`config.mk`:
```
export PLATFORM = asap7
export DESIGN_NAME = muldiv_sequencer
export DESIGN_NICKNAME = d
export VERILOG_FILES = /design/src/rtl/muldiv_sequencer.sv
export SDC_FILE = /design/constraint.sdc
export NUM_CORES = 1
export LEC_CHECK = 0
export ABC_AREA = 1
export BUFFER_PORTS_ARGS = -buffer_cell BUFx2_ASAP7_75t_R
export CORE_AREA = 2 2 26.9 27.1
export CORNER = TC
export DETAILED_ROUTE_END_ITERATION = 12
export DIE_AREA = 0 0 28.9 29.1
export GPL_ROUTABILITY_DRIVEN = 0
export MAX_ROUTING_LAYER = M5
export PLACE_DENSITY = 0.72
export RECOVER_POWER = 100
export SETUP_SLACK_MARGIN = 15.0
export SLEW_MARGIN = 10
export SYNTH_ARGS = -nofsm -noshare
export SYNTH_HDL_FRONTEND = slang
export SYNTH_SLANG_ARGS = --single-unit
```
`constraint.sdc`:
```
# times in ps, capacitances in fF
create_clock -name Clock -period 550 [get_ports Clock]
set_clock_uncertainty 5 [all_clocks]
set_input_delay 27.5 -clock Clock [delete_from_list [all_inputs] [get_ports Clock]]
set_output_delay 27.5 -clock Clock [all_outputs]
set_load 2 [all_outputs]
```
`src/rtl/muldiv_sequencer.sv`:
```
// Iterative multiply/divide unit with private HI/LO registers, sitting beside ID.
// Launches Mult/Multu/Div/Divu, stalls dependent instructions, serves Mfhi/Mflo.
module muldiv_sequencer #(
    parameter int WIDTH  = 32,
    parameter int UNROLL = 1
) (
    input  logic             Clock,
    input  logic             Reset_n,
    input  logic             Valid,
    input  logic [5:0]       Opcode,
    input  logic [5:0]       Funct,
    input  logic [WIDTH-1:0] Rs_Data,
    input  logic [WIDTH-1:0] Rt_Data,
    output logic             Stall,
    output logic             Busy,
    output logic [WIDTH-1:0] Mf_Data,
    output logic             DivByZero,
    output logic [1:0]       Dbg_State
);

    localparam int N  = WIDTH / UNROLL;
    localparam int CW = (N > 1) ? $clog2(N) : 1;

    localparam logic [5:0] OP_R        = 6'h00;
    localparam logic [5:0] FUNCT_MFHI  = 6'h10;
    localparam logic [5:0] FUNCT_MFLO  = 6'h12;
    localparam logic [5:0] FUNCT_MULT  = 6'h18;
    localparam logic [5:0] FUNCT_MULTU = 6'h19;
    localparam logic [5:0] FUNCT_DIV   = 6'h1A;
    localparam logic [5:0] FUNCT_DIVU  = 6'h1B;

    typedef enum logic [1:0] {S_IDLE = 2'd0, S_RUN = 2'd1, S_FIX = 2'd2} state_t;

    state_t           state_q, state_d;
    logic [CW-1:0]    count_q, count_d;
    logic [WIDTH-1:0] hi_q, hi_d, lo_q, lo_d;
    logic [WIDTH-1:0] acc_q, acc_d, wk_q, wk_d, b_q, b_d, rs_q, rs_d;
    logic             div_q, div_d, sa_q, sa_d, sb_q, sb_d, dz_q, dz_d;
    logic             dbz_q, dbz_d;

    logic             is_op_r, is_md, is_mf, start, signed_op;
    logic [WIDTH:0]   t;
    logic [WIDTH-1:0] step_h, step_l, quo, rem;
    logic [2*WIDTH-1:0] prod;

    assign is_op_r = Valid && (Opcode == OP_R);
    assign is_md   = is_op_r && (Funct == FUNCT_MULT || Funct == FUNCT_MULTU ||
                                 Funct == FUNCT_DIV  || Funct == FUNCT_DIVU);
    assign is_mf   = is_op_r && (Funct == FUNCT_MFHI || Funct == FUNCT_MFLO);

    // Stall holds IF/ID while busy; an is_md seen with Stall low is taken that edge.
    assign Busy      = (state_q != S_IDLE);
    assign Stall     = Busy && (is_md || is_mf);
    assign start     = is_md && !Busy;
    assign signed_op = (Funct == FUNCT_MULT) || (Funct == FUNCT_DIV);
    assign DivByZero = dbz_q;
    assign Dbg_State = state_q;

    always_comb begin
        Mf_Data = '0;
        if (is_op_r && Funct == FUNCT_MFHI) Mf_Data = hi_q;
        else if (is_op_r && Funct == FUNCT_MFLO) Mf_Data = lo_q;
    end

    // UNROLL iterations of shift-add multiply or restoring divide on {acc, wk}.
    always_comb begin
        t      = '0;
        step_h = acc_q;
        step_l = wk_q;
        for (int i = 0; i < UNROLL; i++) begin
            if (!div_q) begin
                t      = step_l[0] ? ({1'b0, step_h} + {1'b0, b_q}) : {1'b0, step_h};
                step_h = t[WIDTH:1];
                step_l = {t[0], step_l[WIDTH-1:1]};
            end else begin
                t      = {step_h, step_l[WIDTH-1]};
                step_l = {step_l[WIDTH-2:0], 1'b0};
                if (t >= {1'b0, b_q}) begin
                    t         = t - {1'b0, b_q};
                    step_l[0] = 1'b1;
                end
                step_h = t[WIDTH-1:0];
            end
        end
    end

    always_comb begin
        prod = {acc_q, wk_q};
        if (sa_q ^ sb_q) prod = -{acc_q, wk_q};
        quo = (sa_q ^ sb_q) ? -wk_q : wk_q;
        rem = sa_q ? -acc_q : acc_q;
    end

    always_comb begin
        state_d = state_q;
        count_d = count_q;
        hi_d    = hi_q;
        lo_d    = lo_q;
        acc_d   = acc_q;
        wk_d    = wk_q;
        b_d     = b_q;
        rs_d    = rs_q;
        div_d   = div_q;
        sa_d    = sa_q;
        sb_d    = sb_q;
        dz_d    = dz_q;
        dbz_d   = 1'b0;
        case (state_q)
            S_IDLE: begin
                if (start) begin
                    state_d = S_RUN;
                    count_d = '0;
                    div_d   = (Funct == FUNCT_DIV) || (Funct == FUNCT_DIVU);
                    sa_d    = signed_op && Rs_Data[WIDTH-1];
                    sb_d    = signed_op && Rt_Data[WIDTH-1];
                    wk_d    = (signed_op && Rs_Data[WIDTH-1]) ? -Rs_Data : Rs_Data;
                    b_d     = (signed_op && Rt_Data[WIDTH-1]) ? -Rt_Data : Rt_Data;
                    acc_d   = '0;
                    rs_d    = Rs_Data;
                    dz_d    = ((Funct == FUNCT_DIV) || (Funct == FUNCT_DIVU)) && (Rt_Data == '0);
                end
            end
            S_RUN: begin
                acc_d = step_h;
                wk_d  = step_l;
                if (count_q == CW'(N - 1)) state_d = S_FIX;
                else count_d = count_q + CW'(1);
            end
            S_FIX: begin
                state_d = S_IDLE;
                count_d = '0;
                if (!div_q) begin
                    hi_d = prod[2*WIDTH-1:WIDTH];
                    lo_d = prod[WIDTH-1:0];
                end else if (dz_q) begin
                    hi_d  = rs_q;
                    lo_d  = '1;
                    dbz_d = 1'b1;
                end else begin
                    hi_d = rem;
                    lo_d = quo;
                end
            end
            default: state_d = S_IDLE;
        endcase
    end

    always_ff @(posedge Clock or negedge Reset_n) begin
        if (!Reset_n) begin
            state_q <= S_IDLE;
            count_q <= '0;
            hi_q    <= '0;
            lo_q    <= '0;
            acc_q   <= '0;
            wk_q    <= '0;
            b_q     <= '0;
            rs_q    <= '0;
            div_q   <= 1'b0;
            sa_q    <= 1'b0;
            sb_q    <= 1'b0;
            dz_q    <= 1'b0;
            dbz_q   <= 1'b0;
        end else begin
            state_q <= state_d;
            count_q <= count_d;
            hi_q    <= hi_d;
            lo_q    <= lo_d;
            acc_q   <= acc_d;
            wk_q    <= wk_d;
            b_q     <= b_d;
            rs_q    <= rs_d;
            div_q   <= div_d;
            sa_q    <= sa_d;
            sb_q    <= sb_d;
            dz_q    <= dz_d;
            dbz_q   <= dbz_d;
        end
    end

endmodule

```
==> results_dict.tcl, run 1 <==
set metrics [dict create \
    required_ps 599 \
    cts_tree "built" \
    yosysWarningCount 1 \
    crit_slowest_cell "INVx1" \
    die_x_um 28.9 \
    cts_setup_buffers 0 \
    synth.area.top_cells "DFFASRHQNx1, AOI21x1, NOR2x1" \
    syn_inst 2880 \
    die_h_um 29.1 \
    syn_to_final_growth_pct 8.31 \
    grt_pass1_vias 23809 \
    ys_seq_elements 204 \
    portBuffers 115 \
    insertion_delay_ps 86 \
    path_class "flop to flop" \
    clkTransAtPathRegs_ps 16 \
    stdcell_area_um2 365 \
    p_per_area_nw_per_um2 7060 \
    clockPowerShare_pct 14.6 \
    fp-row-count 92 \
    period_needed_ps 508 \
    gr-total-overflow 0 \
    viasPerCell 7.93 \
    finalHoldViolations 0 \
    start_util_pct 54.6 \
    crit_fanout 24 \
    status "finished with violations" \
    h-tree-depth 1 \
    setup_viol 0 \
    violations "capacitance limit, slew limit" \
    yosysMostFrequentCell "INVx1" \
    final.setup.tns_ps 0 \
    synth.top_cell.area_share_pct 22.9 \
    ant_nets 0 \
    path_delay_family "buffers and inverters" \
    dieArea_um2 841 \
    grt_use_total_pct 16.9 \
    io_pins 116 \
    final_max_slew_viol_count 119 \
    rsz0062_at_grt "false" \
    grt_max_degree 120 \
    synth.top_cells.by_count "INVx1, NOR2x1, AOI21x1" \
    n_fill_cell 3379 \
    slowest_delay_ps 123 \
    intPower_w 0.00128 \
    end_kind "flop" \
    dp.cells 3267 \
    wl_per_cell_um 2.75 \
    drive_gt1_share_pct 24.9 \
    clock_path_buffers 3 \
    startpoint_type "flop" \
    grt_pass1_wl_mm 13.9 \
    wirelength_mm 9.41 \
    ys.flop_type "DFFASRHQNx1" \
    crit_buf_inv 3 \
    placed_area_um2 351 \
    p_seq_share_pct 20.9 \
    drcViolationCount 0 \
    swShare_pct 50.4 \
    path_cells "INVx1 -> NOR2x1 -> INVx1 -> NOR2x1 -> BUFx2 -> AOI22x1" \
    hold_path_class "input port to flop" \
    p_switching_w 0.00130 \
    cts_buffers 14 \
    max_freq_mhz 1970 \
    vias 27093 \
    cts_root_buf "BUFx8" \
    holdBufCountCts 128 \
    synth_top_area_cell "DFFASRHQNx1" \
    slew_headroom_pct -53.3 \
    post_synth_num_cell_types 44 \
    hold_ws_ps 3.16 \
    drt_first_iter_violations 574 \
    combPwrFrac_pct 64.5 \
    synthArstFlopShare_pct 100 \
    diodes 0 \
    design.core.area_um2 617 \
    cts_sinks 204 \
    syn_area_per_cell_um2 0.117 \
    leakagePower_nw 302 \
    tightestPinTransition_ps 491 \
    finalCritPeriodShare_pct 92.3 \
    worstPathArrival_ps 557 \
    seq_area_frac_synth_pct 22.9 \
    nNetsFinal 3308 \
    vdd_ir_drop_max_mv 3.10 \
    hpwl_mm 7.43 \
    drv_cap 1 \
    final-instance-count-excl-fill 3418 \
    drtPass1Iterations 4 \
    syn_area_um2 337 \
]
==> state kept, by name (all words and copies together), names as in the netlist, 2 cells and up <==
name,cells
lo_q,32
count_q,5
rs_q,32
Dbg_State,2
b_q,32
acc_q,32
hi_q,32
wk_q,32
==> cells by family (layout without fill, tap and decap cells) <==
group           Yosys count  in the layout  synth area share (%)
flops                   204            204                  22.9
other cells               1            204                0.0130
buf+inv                 558            709                  9.44
fa+ha+maj                10             10                 0.433
compound gates          944            944                  30.8
simple gates            949            949                  26.2
xor+xnor                214            214                  10.2
==> layout make-up <==
type                       instances  area [um2]  share of cell area (%)
inverter                         386        17.2                    4.71
tap                              184        5.37                    1.47
multi-input combinational       2117         227                    62.3
timing repair buffer             300        22.9                    6.28
sequential                       204        77.3                    21.2
clock buffer                      21        5.38                    1.47
tie                              204        8.92                    2.44
clock inverter                     2       0.437                   0.120
==> worst paths after layout <==
check / start / endpoint / slack (ps) / depth (start not counted)
worst min register to register: count_q[1] / count_q[1] / 53 / 1
worst max-delay path: Dbg_State[0] / lo_q[29] / 42 / 6
max in group asynchronous: Reset_n / b_q[12] / 374 / 4
worst max register to register: Dbg_State[0] / lo_q[29] / 42 / 6
min in group asynchronous: Reset_n / b_q[19] / 46 / 4
worst min-delay path: Rt_Data[14] / b_q[14] / 3 / 4
==> routing by layer <==
metal	routed length, um	vias up	GRT usage, %
M7	0	-	-
M6	0	0	-
M5	191	0	1.78
M4	1420	147	4.88
M3	4410	2092	25.4
M2	3400	14989	31.4
M1	-	9865	-
==> tightest hold or removal path, cell delays in order <==
cell and delay [ps]:
BUFx2 13, BUFx2 20, XOR2x2 28, AO21x1 19
==> metrics by stage <==
stage | worst slack [ps] | power, W | util (%)
2_1_floorplan | 133 | 0.00198 | -
3_3_place_gp | 86.3 | 0.00216 | 56.8
3_5_place_dp | 78.9 | 0.00217 | 56.8
4_1_cts | 76.8 | 0.00256 | 59.3
5_1_grt | 34.4 | 0.00264 | 59.2
6_report | 42.3 | 0.00258 | 59.2
==> power groups by stage <==
| stage | clock network [W] | registers, W | logic, W |
|---|---|---|---|
| finish | 0.000375 | 0.000540 | 0.00166 |
| detailed placement | 0 | 0.000545 | 0.00163 |
| CTS | 0.000375 | 0.000537 | 0.00165 |
| floorplan | 0 | 0.000480 | 0.00150 |
| global placement | 0 | 0.000543 | 0.00161 |
| global route | 0.000388 | 0.000542 | 0.00171 |
==> cells in the final DEF, fill, tap and decap left out, types with 8 or more instances in the layout <==
master	instances
INVx1	372
NOR2x1	313
AOI21x1	279
AO21x1	262
BUFx2	257
NAND2x1	256
OAI21x1	218
DFFASRHQNx1	204
TIEHIx1	204
XOR2x2	137
AND2x2	124
AND3x1	97
OA21x2	84
XNOR2x2	68
AOI22x1	50
OR3x1	43
BUFx3	38
NAND3x1	33
AO22x1	32
OR2x2	21
AND4x1	16
INVx2	12
NAND2x2	12
OAI22x1	12
BUFx16f	12
OR4x1	11
NOR3x1	11
MAJx2	8
(Power assumes the default switching activity.)
==> run 2, diff against run 1 <==
Settings changed: HOLD_SLACK_MARGIN set to 6.0.
==> run 2 against run 1 <==
Against the previous run: the run still ends with capacitance limit, slew limit unresolved; register-to-register slack hardly changed; sequential share of layout area is 0.13 points lower; critical path type unchanged; critical endpoint unchanged; wire length is 0.31% higher; total power hardly changed; via count is 0.48% higher.
==> results_dict.tcl, run 2 (same netlist as run 1, synthesis figures left out) <==
set metrics [dict create \
    status "finished with violations" \
    violations "capacitance limit, slew limit" \
    final_common_cell "INVx1" \
    cts_buffers 14 \
    io_pins 116 \
    drtPass1Iterations 6 \
    vias 27224 \
    cts_tree "built" \
    rsz0062_at_grt "false" \
    viasPerCell 7.89 \
    tightestPinTransition_ps 484 \
    hpwl_mm 7.43 \
    final_core_util_pct 59.5 \
    hold_ws_ps 9.45 \
    final_cell_mix "INVx1, NOR2x1, BUFx2, AOI21x1, AO21x1" \
    drive_gt1_share_pct 25.6 \
    max_freq_mhz 1970 \
    ant_nets 0 \
    end_kind "flop" \
    vdd_ir_drop_max_mv 3.08 \
    wl_per_cell_um 2.74 \
    leakagePower_nw 305 \
    timing.rr.start "Dbg_State[0]" \
    gr-total-overflow 0 \
    finalHoldViolations 0 \
    cts_root_buf "BUFx8" \
    nNetsFinal 3340 \
    drv_cap 1 \
    cp-startpoint "Dbg_State[0]" \
    cts_sinks 204 \
    grt_max_degree 120 \
    wirelength_mm 9.44 \
    h-tree-depth 1 \
    grt_pass1_wl_mm 13.9 \
    required_ps 600 \
    fp-row-count 92 \
    startpoint_type "flop" \
    design.core.area_um2 617 \
    reg2reg_slack_ps 41 \
    rr_worst_depth 6 \
    insertion_delay_ps 86 \
    cts_setup_buffers 0 \
    drt_first_iter_violations 562 \
    clkTransAtPathRegs_ps 16 \
    start_util_pct 54.6 \
    final.setup.tns_ps 0 \
    die_x_um 28.9 \
    period_needed_ps 509 \
    dieArea_um2 841 \
    clock_path_buffers 3 \
    n_fill_cell 3356 \
    worstReg2RegEnd "lo_q[29]" \
    hold_path_class "input port to flop" \
    setup_viol 0 \
    grt_use_total_pct 17.0 \
    grt_pass1_vias 23953 \
    worstPathArrival_ps 558 \
    crit_fanout 24 \
    diodes 0 \
    slew_headroom_pct -51.2 \
    die_h_um 29.1 \
    endpoint "lo_q[29]" \
    portBuffers 115 \
    path_class "flop to flop" \
    p_per_area_nw_per_um2 7020 \
    syn_to_final_growth_pct 9.00 \
    drcViolationCount 0 \
    final_max_slew_viol_count 114 \
    finalCritPeriodShare_pct 92.5 \
]
-- run 2: cell types whose count changed in the layout (fill, tap and decap cells not counted) --
cell	delta
BUFx2	+32
-- run 2: per-layer routing --
layer  GRT usage [%]  vias up  routed length [um]
M5              1.76        0                 192
M6                 -        0                   0
M7                 -        -                   0
M4              4.80      156                1380
M2              31.4    15053                3440
M1                 -     9929                   -
M3              25.6     2086                4430
-- run 2: worst max-delay path, cell delays in order, from the launching register on --
cell         delay [ps]
DFFASRHQNx1          72
INVx1                28
NOR2x1               20
INVx1               125
NOR2x1              107
BUFx2                74
AOI22x1              26
-- run 2: repair_timing --
item / 4_1_cts / 5_1_grt
hold buffers: 159 / 1
setup endpoints to repair: 0 / 0
hold endpoints to repair: 159 / 1
-- run 2: power by group --
group          internal [W]  switching, W  total, W
Sequential         0.000427      0.000113  0.000540
Combinational      0.000647       0.00102   0.00166
Clock              0.000206      0.000169  0.000374
-- run 2: worst min-delay path by stage --
stage          slack [ps]      endpoint         from  depth (start not counted)
2_1_floorplan           1  Dbg_State[0]      Reset_n                          0
3_3_place_gp           49      lo_q[12]      Reset_n                          1
3_5_place_dp           50      rs_q[31]  Rs_Data[31]                          2
4_1_cts                 6       wk_q[5]   Rs_Data[5]                          6
5_1_grt                 6      rs_q[21]  Rs_Data[21]                          5
6_report                9        b_q[8]   Rt_Data[8]                          5
-- run 2: cell type report --
| class | count | area (um2) | area share [%] |
|---|---|---|---|
| Timing Repair Buffer | 332 | 25.3 | 6.87 |
| Tie cell | 204 | 8.92 | 2.43 |
| Sequential cell | 204 | 77.3 | 21.1 |
| Inverter | 386 | 17.2 | 4.68 |
| Multi-Input combinational cell | 2117 | 227 | 61.9 |
| Clock buffer | 21 | 5.38 | 1.46 |
| Clock inverter | 2 | 0.437 | 0.119 |
| Tap cell | 184 | 5.37 | 1.46 |
-- run 2: stage by stage --
step	cells	power, W	setup slack, ps	area, um2
global route	3450	0.00265	34.4	367
detailed placement	3267	0.00217	78.9	351
CTS	3449	0.00256	76.8	368
floorplan	3083	0.00198	133	346
global placement	3267	0.00216	86.3	351
finish	3450	0.00258	41.3	367
==> run 3, diff against run 2 <==
Settings changed: CTS_BUF_LIST set to BUFx2_ASAP7_75t_R.
==> run 3 against run 2 <==
Against the previous run: count of clock-buffer cells in the layout increased by 30; die area unchanged; highest routed layer unchanged; final cell count rose by 6.4%; wire length up 4.1%; utilization is 2.0 points higher; combinational power is essentially flat; the run still ends with capacitance limit, slew limit unresolved; total power fell by 2.6%; non-clock buffer count is 173 higher; hold slack better by 6.5 ps; register-to-register slack better by 3 ps.
==> results_dict.tcl, run 3 (same netlist as run 1, synthesis figures left out) <==
set metrics [dict create \
    required_ps 625 \
    drv_cap 1 \
    die_x_um 28.9 \
    grt_use_total_pct 17.7 \
    slew_headroom_pct -50.6 \
    gr-total-overflow 0 \
    cts_setup_buffers 0 \
    drcViolationCount 0 \
    cts_sinks 204 \
    status "finished with violations" \
    finalHoldViolations 0 \
    layout_setup_ws_ps 44.2 \
    crit_buf_inv 3 \
    hold_path_class "input port to flop" \
    nNetsFinal 3539 \
    drive_gt1_share_pct 30.5 \
    grt_pass1_vias 25199 \
    design.core.area_um2 617 \
    final_max_slew_viol_count 120 \
    vdd_ir_drop_max_mv 2.79 \
    clock_path_buffers 3 \
    rsz0062_at_grt "false" \
    period_needed_ps 506 \
    n_fill_cell 3298 \
    cts_buffers 40 \
    wl_per_cell_um 2.68 \
    cts_root_buf "BUFx2" \
    fp-row-count 92 \
    grt_pass1_wl_mm 14.5 \
    clkTransAtPathRegs_ps 29 \
    worstPathArrival_ps 581 \
    path_class "flop to flop" \
    path_delay_family "simple AND/OR/NAND/NOR gates" \
    vias 28355 \
    path_cells "INVx1 -> NAND2x1 -> OAI21x1 -> INVx1 -> OAI21x1 -> NAND2x2 -> AOI21x1 -> OAI21x1 -> NAND2x2 -> INVx8 -> NAND2x1 -> AOI21x1 -> OAI22x1" \
    max_freq_mhz 1980 \
    start_util_pct 54.6 \
    hpwl_mm 7.43 \
    leakagePower_nw 317 \
    startpoint_type "flop" \
    rr_worst_depth 13 \
    hold_ws_ps 16.0 \
    tightestPinTransition_ps 482 \
    diodes 0 \
    path_common_cell "OAI21x1" \
    crit_fanout 23 \
    critical_path_depth 13 \
    syn_to_final_growth_pct 12.6 \
    finalCritPeriodShare_pct 92.0 \
    final.setup.tns_ps 0 \
    die_h_um 29.1 \
    drtPass1Iterations 4 \
    io_pins 116 \
    hold_depth 7 \
    p_per_area_nw_per_um2 6620 \
    final_common_cell "BUFx2" \
    dieArea_um2 841 \
    power_w 0.00251 \
    final-instance-count-excl-fill 3671 \
    end_kind "flop" \
    drt_first_iter_violations 608 \
    portBuffers 115 \
    final_cell_mix "BUFx2, INVx1, NOR2x1, AOI21x1, AO21x1" \
    insertion_delay_ps 109 \
    viasPerCell 7.72 \
    dp.cells 3267 \
    setup_viol 0 \
    h-tree-depth 2 \
    post-place-ws_ps 78.9 \
    crit_slowest_cell "DFFASRHQNx1" \
    slowest_delay_ps 103 \
    cts_tree "built" \
    wirelength_mm 9.83 \
    grt_max_degree 120 \
    violations "capacitance limit, slew limit" \
    ant_nets 0 \
]
==> run 3: changes by cell type in the layout (fill, tap and decap cells not counted) <==
cell / previous run / this run
BUFx8: 6 / 0
NAND2x1: 256 / 250
BUFx6f: 5 / 4
INVx4: 1 / 2
BUFx16f: 12 / 0
CKINVDCx5p33: 1 / 0
BUFx2: 289 / 512
NAND2x2: 12 / 18
BUFx3: 38 / 39
BUFx10: 3 / 1
INVx3: 0 / 1
INVx2: 12 / 29
==> run 3: report_power, final <==
group	switching, W	leakage [nW]	internal (W)
Combinational	0.00103	275	0.000661
Clock	0.000185	4.68	0.000102
Sequential	0.000113	37.2	0.000424
==> run 3: path summary, 6_finish.rpt <==
path                             startpoint        to  slack, ps
worst min register to register      lo_q[3]   lo_q[3]         53
worst min-delay path            Rs_Data[21]  wk_q[21]         16
worst max register to register     acc_q[2]  acc_q[8]         44
max in group asynchronous           Reset_n   b_q[17]        342
worst max-delay path               acc_q[2]  acc_q[8]         44
min in group asynchronous           Reset_n   b_q[16]         41
==> run 3: layer usage <==
layer | wire [um] | GRT usage [%] | vias up
M3 | 4640 | 26.8 | 2303
M5 | 263 | 2.30 | 0
M6 | 0 | - | 0
M1 | - | - | 10348
M4 | 1520 | 5.51 | 226
M2 | 3400 | 31.8 | 15478
M7 | 0 | - | -
==> run 3: tightest hold or removal path: cells and delay by family <==
family,cells,cell delay [ps]
and+or+nand+nor,2,43
buffers and inverters,4,66
AOI/OAI and AO/OA,1,10
==> run 3: final cells by class <==
cell class	instances	area (um2)	share of cell area, %
Inverter	386	17.2	4.53
Multi-Input combinational cell	2117	228	60.0
Clock buffer	51	3.72	0.980
Sequential cell	204	77.3	20.4
Tap cell	184	5.37	1.41
Clock inverter	20	1.27	0.334
Tie cell	204	8.92	2.35
Timing Repair Buffer	505	37.8	9.96
==> run 3: timing repair <==
| action | 4_1_cts | 5_1_grt |
|---|---|---|
| setup endpoints to repair | 0 | 0 |
| endpoints found under the hold margin | 161 | 16 |
| hold buffers | 318 | 15 |
==> run 3: through the flow <==
| step | utilization [%] | instance area, um2 |
|---|---|---|
| finish | 61.5 | 379 |
| global route | 61.5 | 379 |
| CTS | 61.4 | 379 |
| detailed placement | 56.8 | 351 |
| global placement | 56.8 | 351 |
| floorplan | - | 346 |
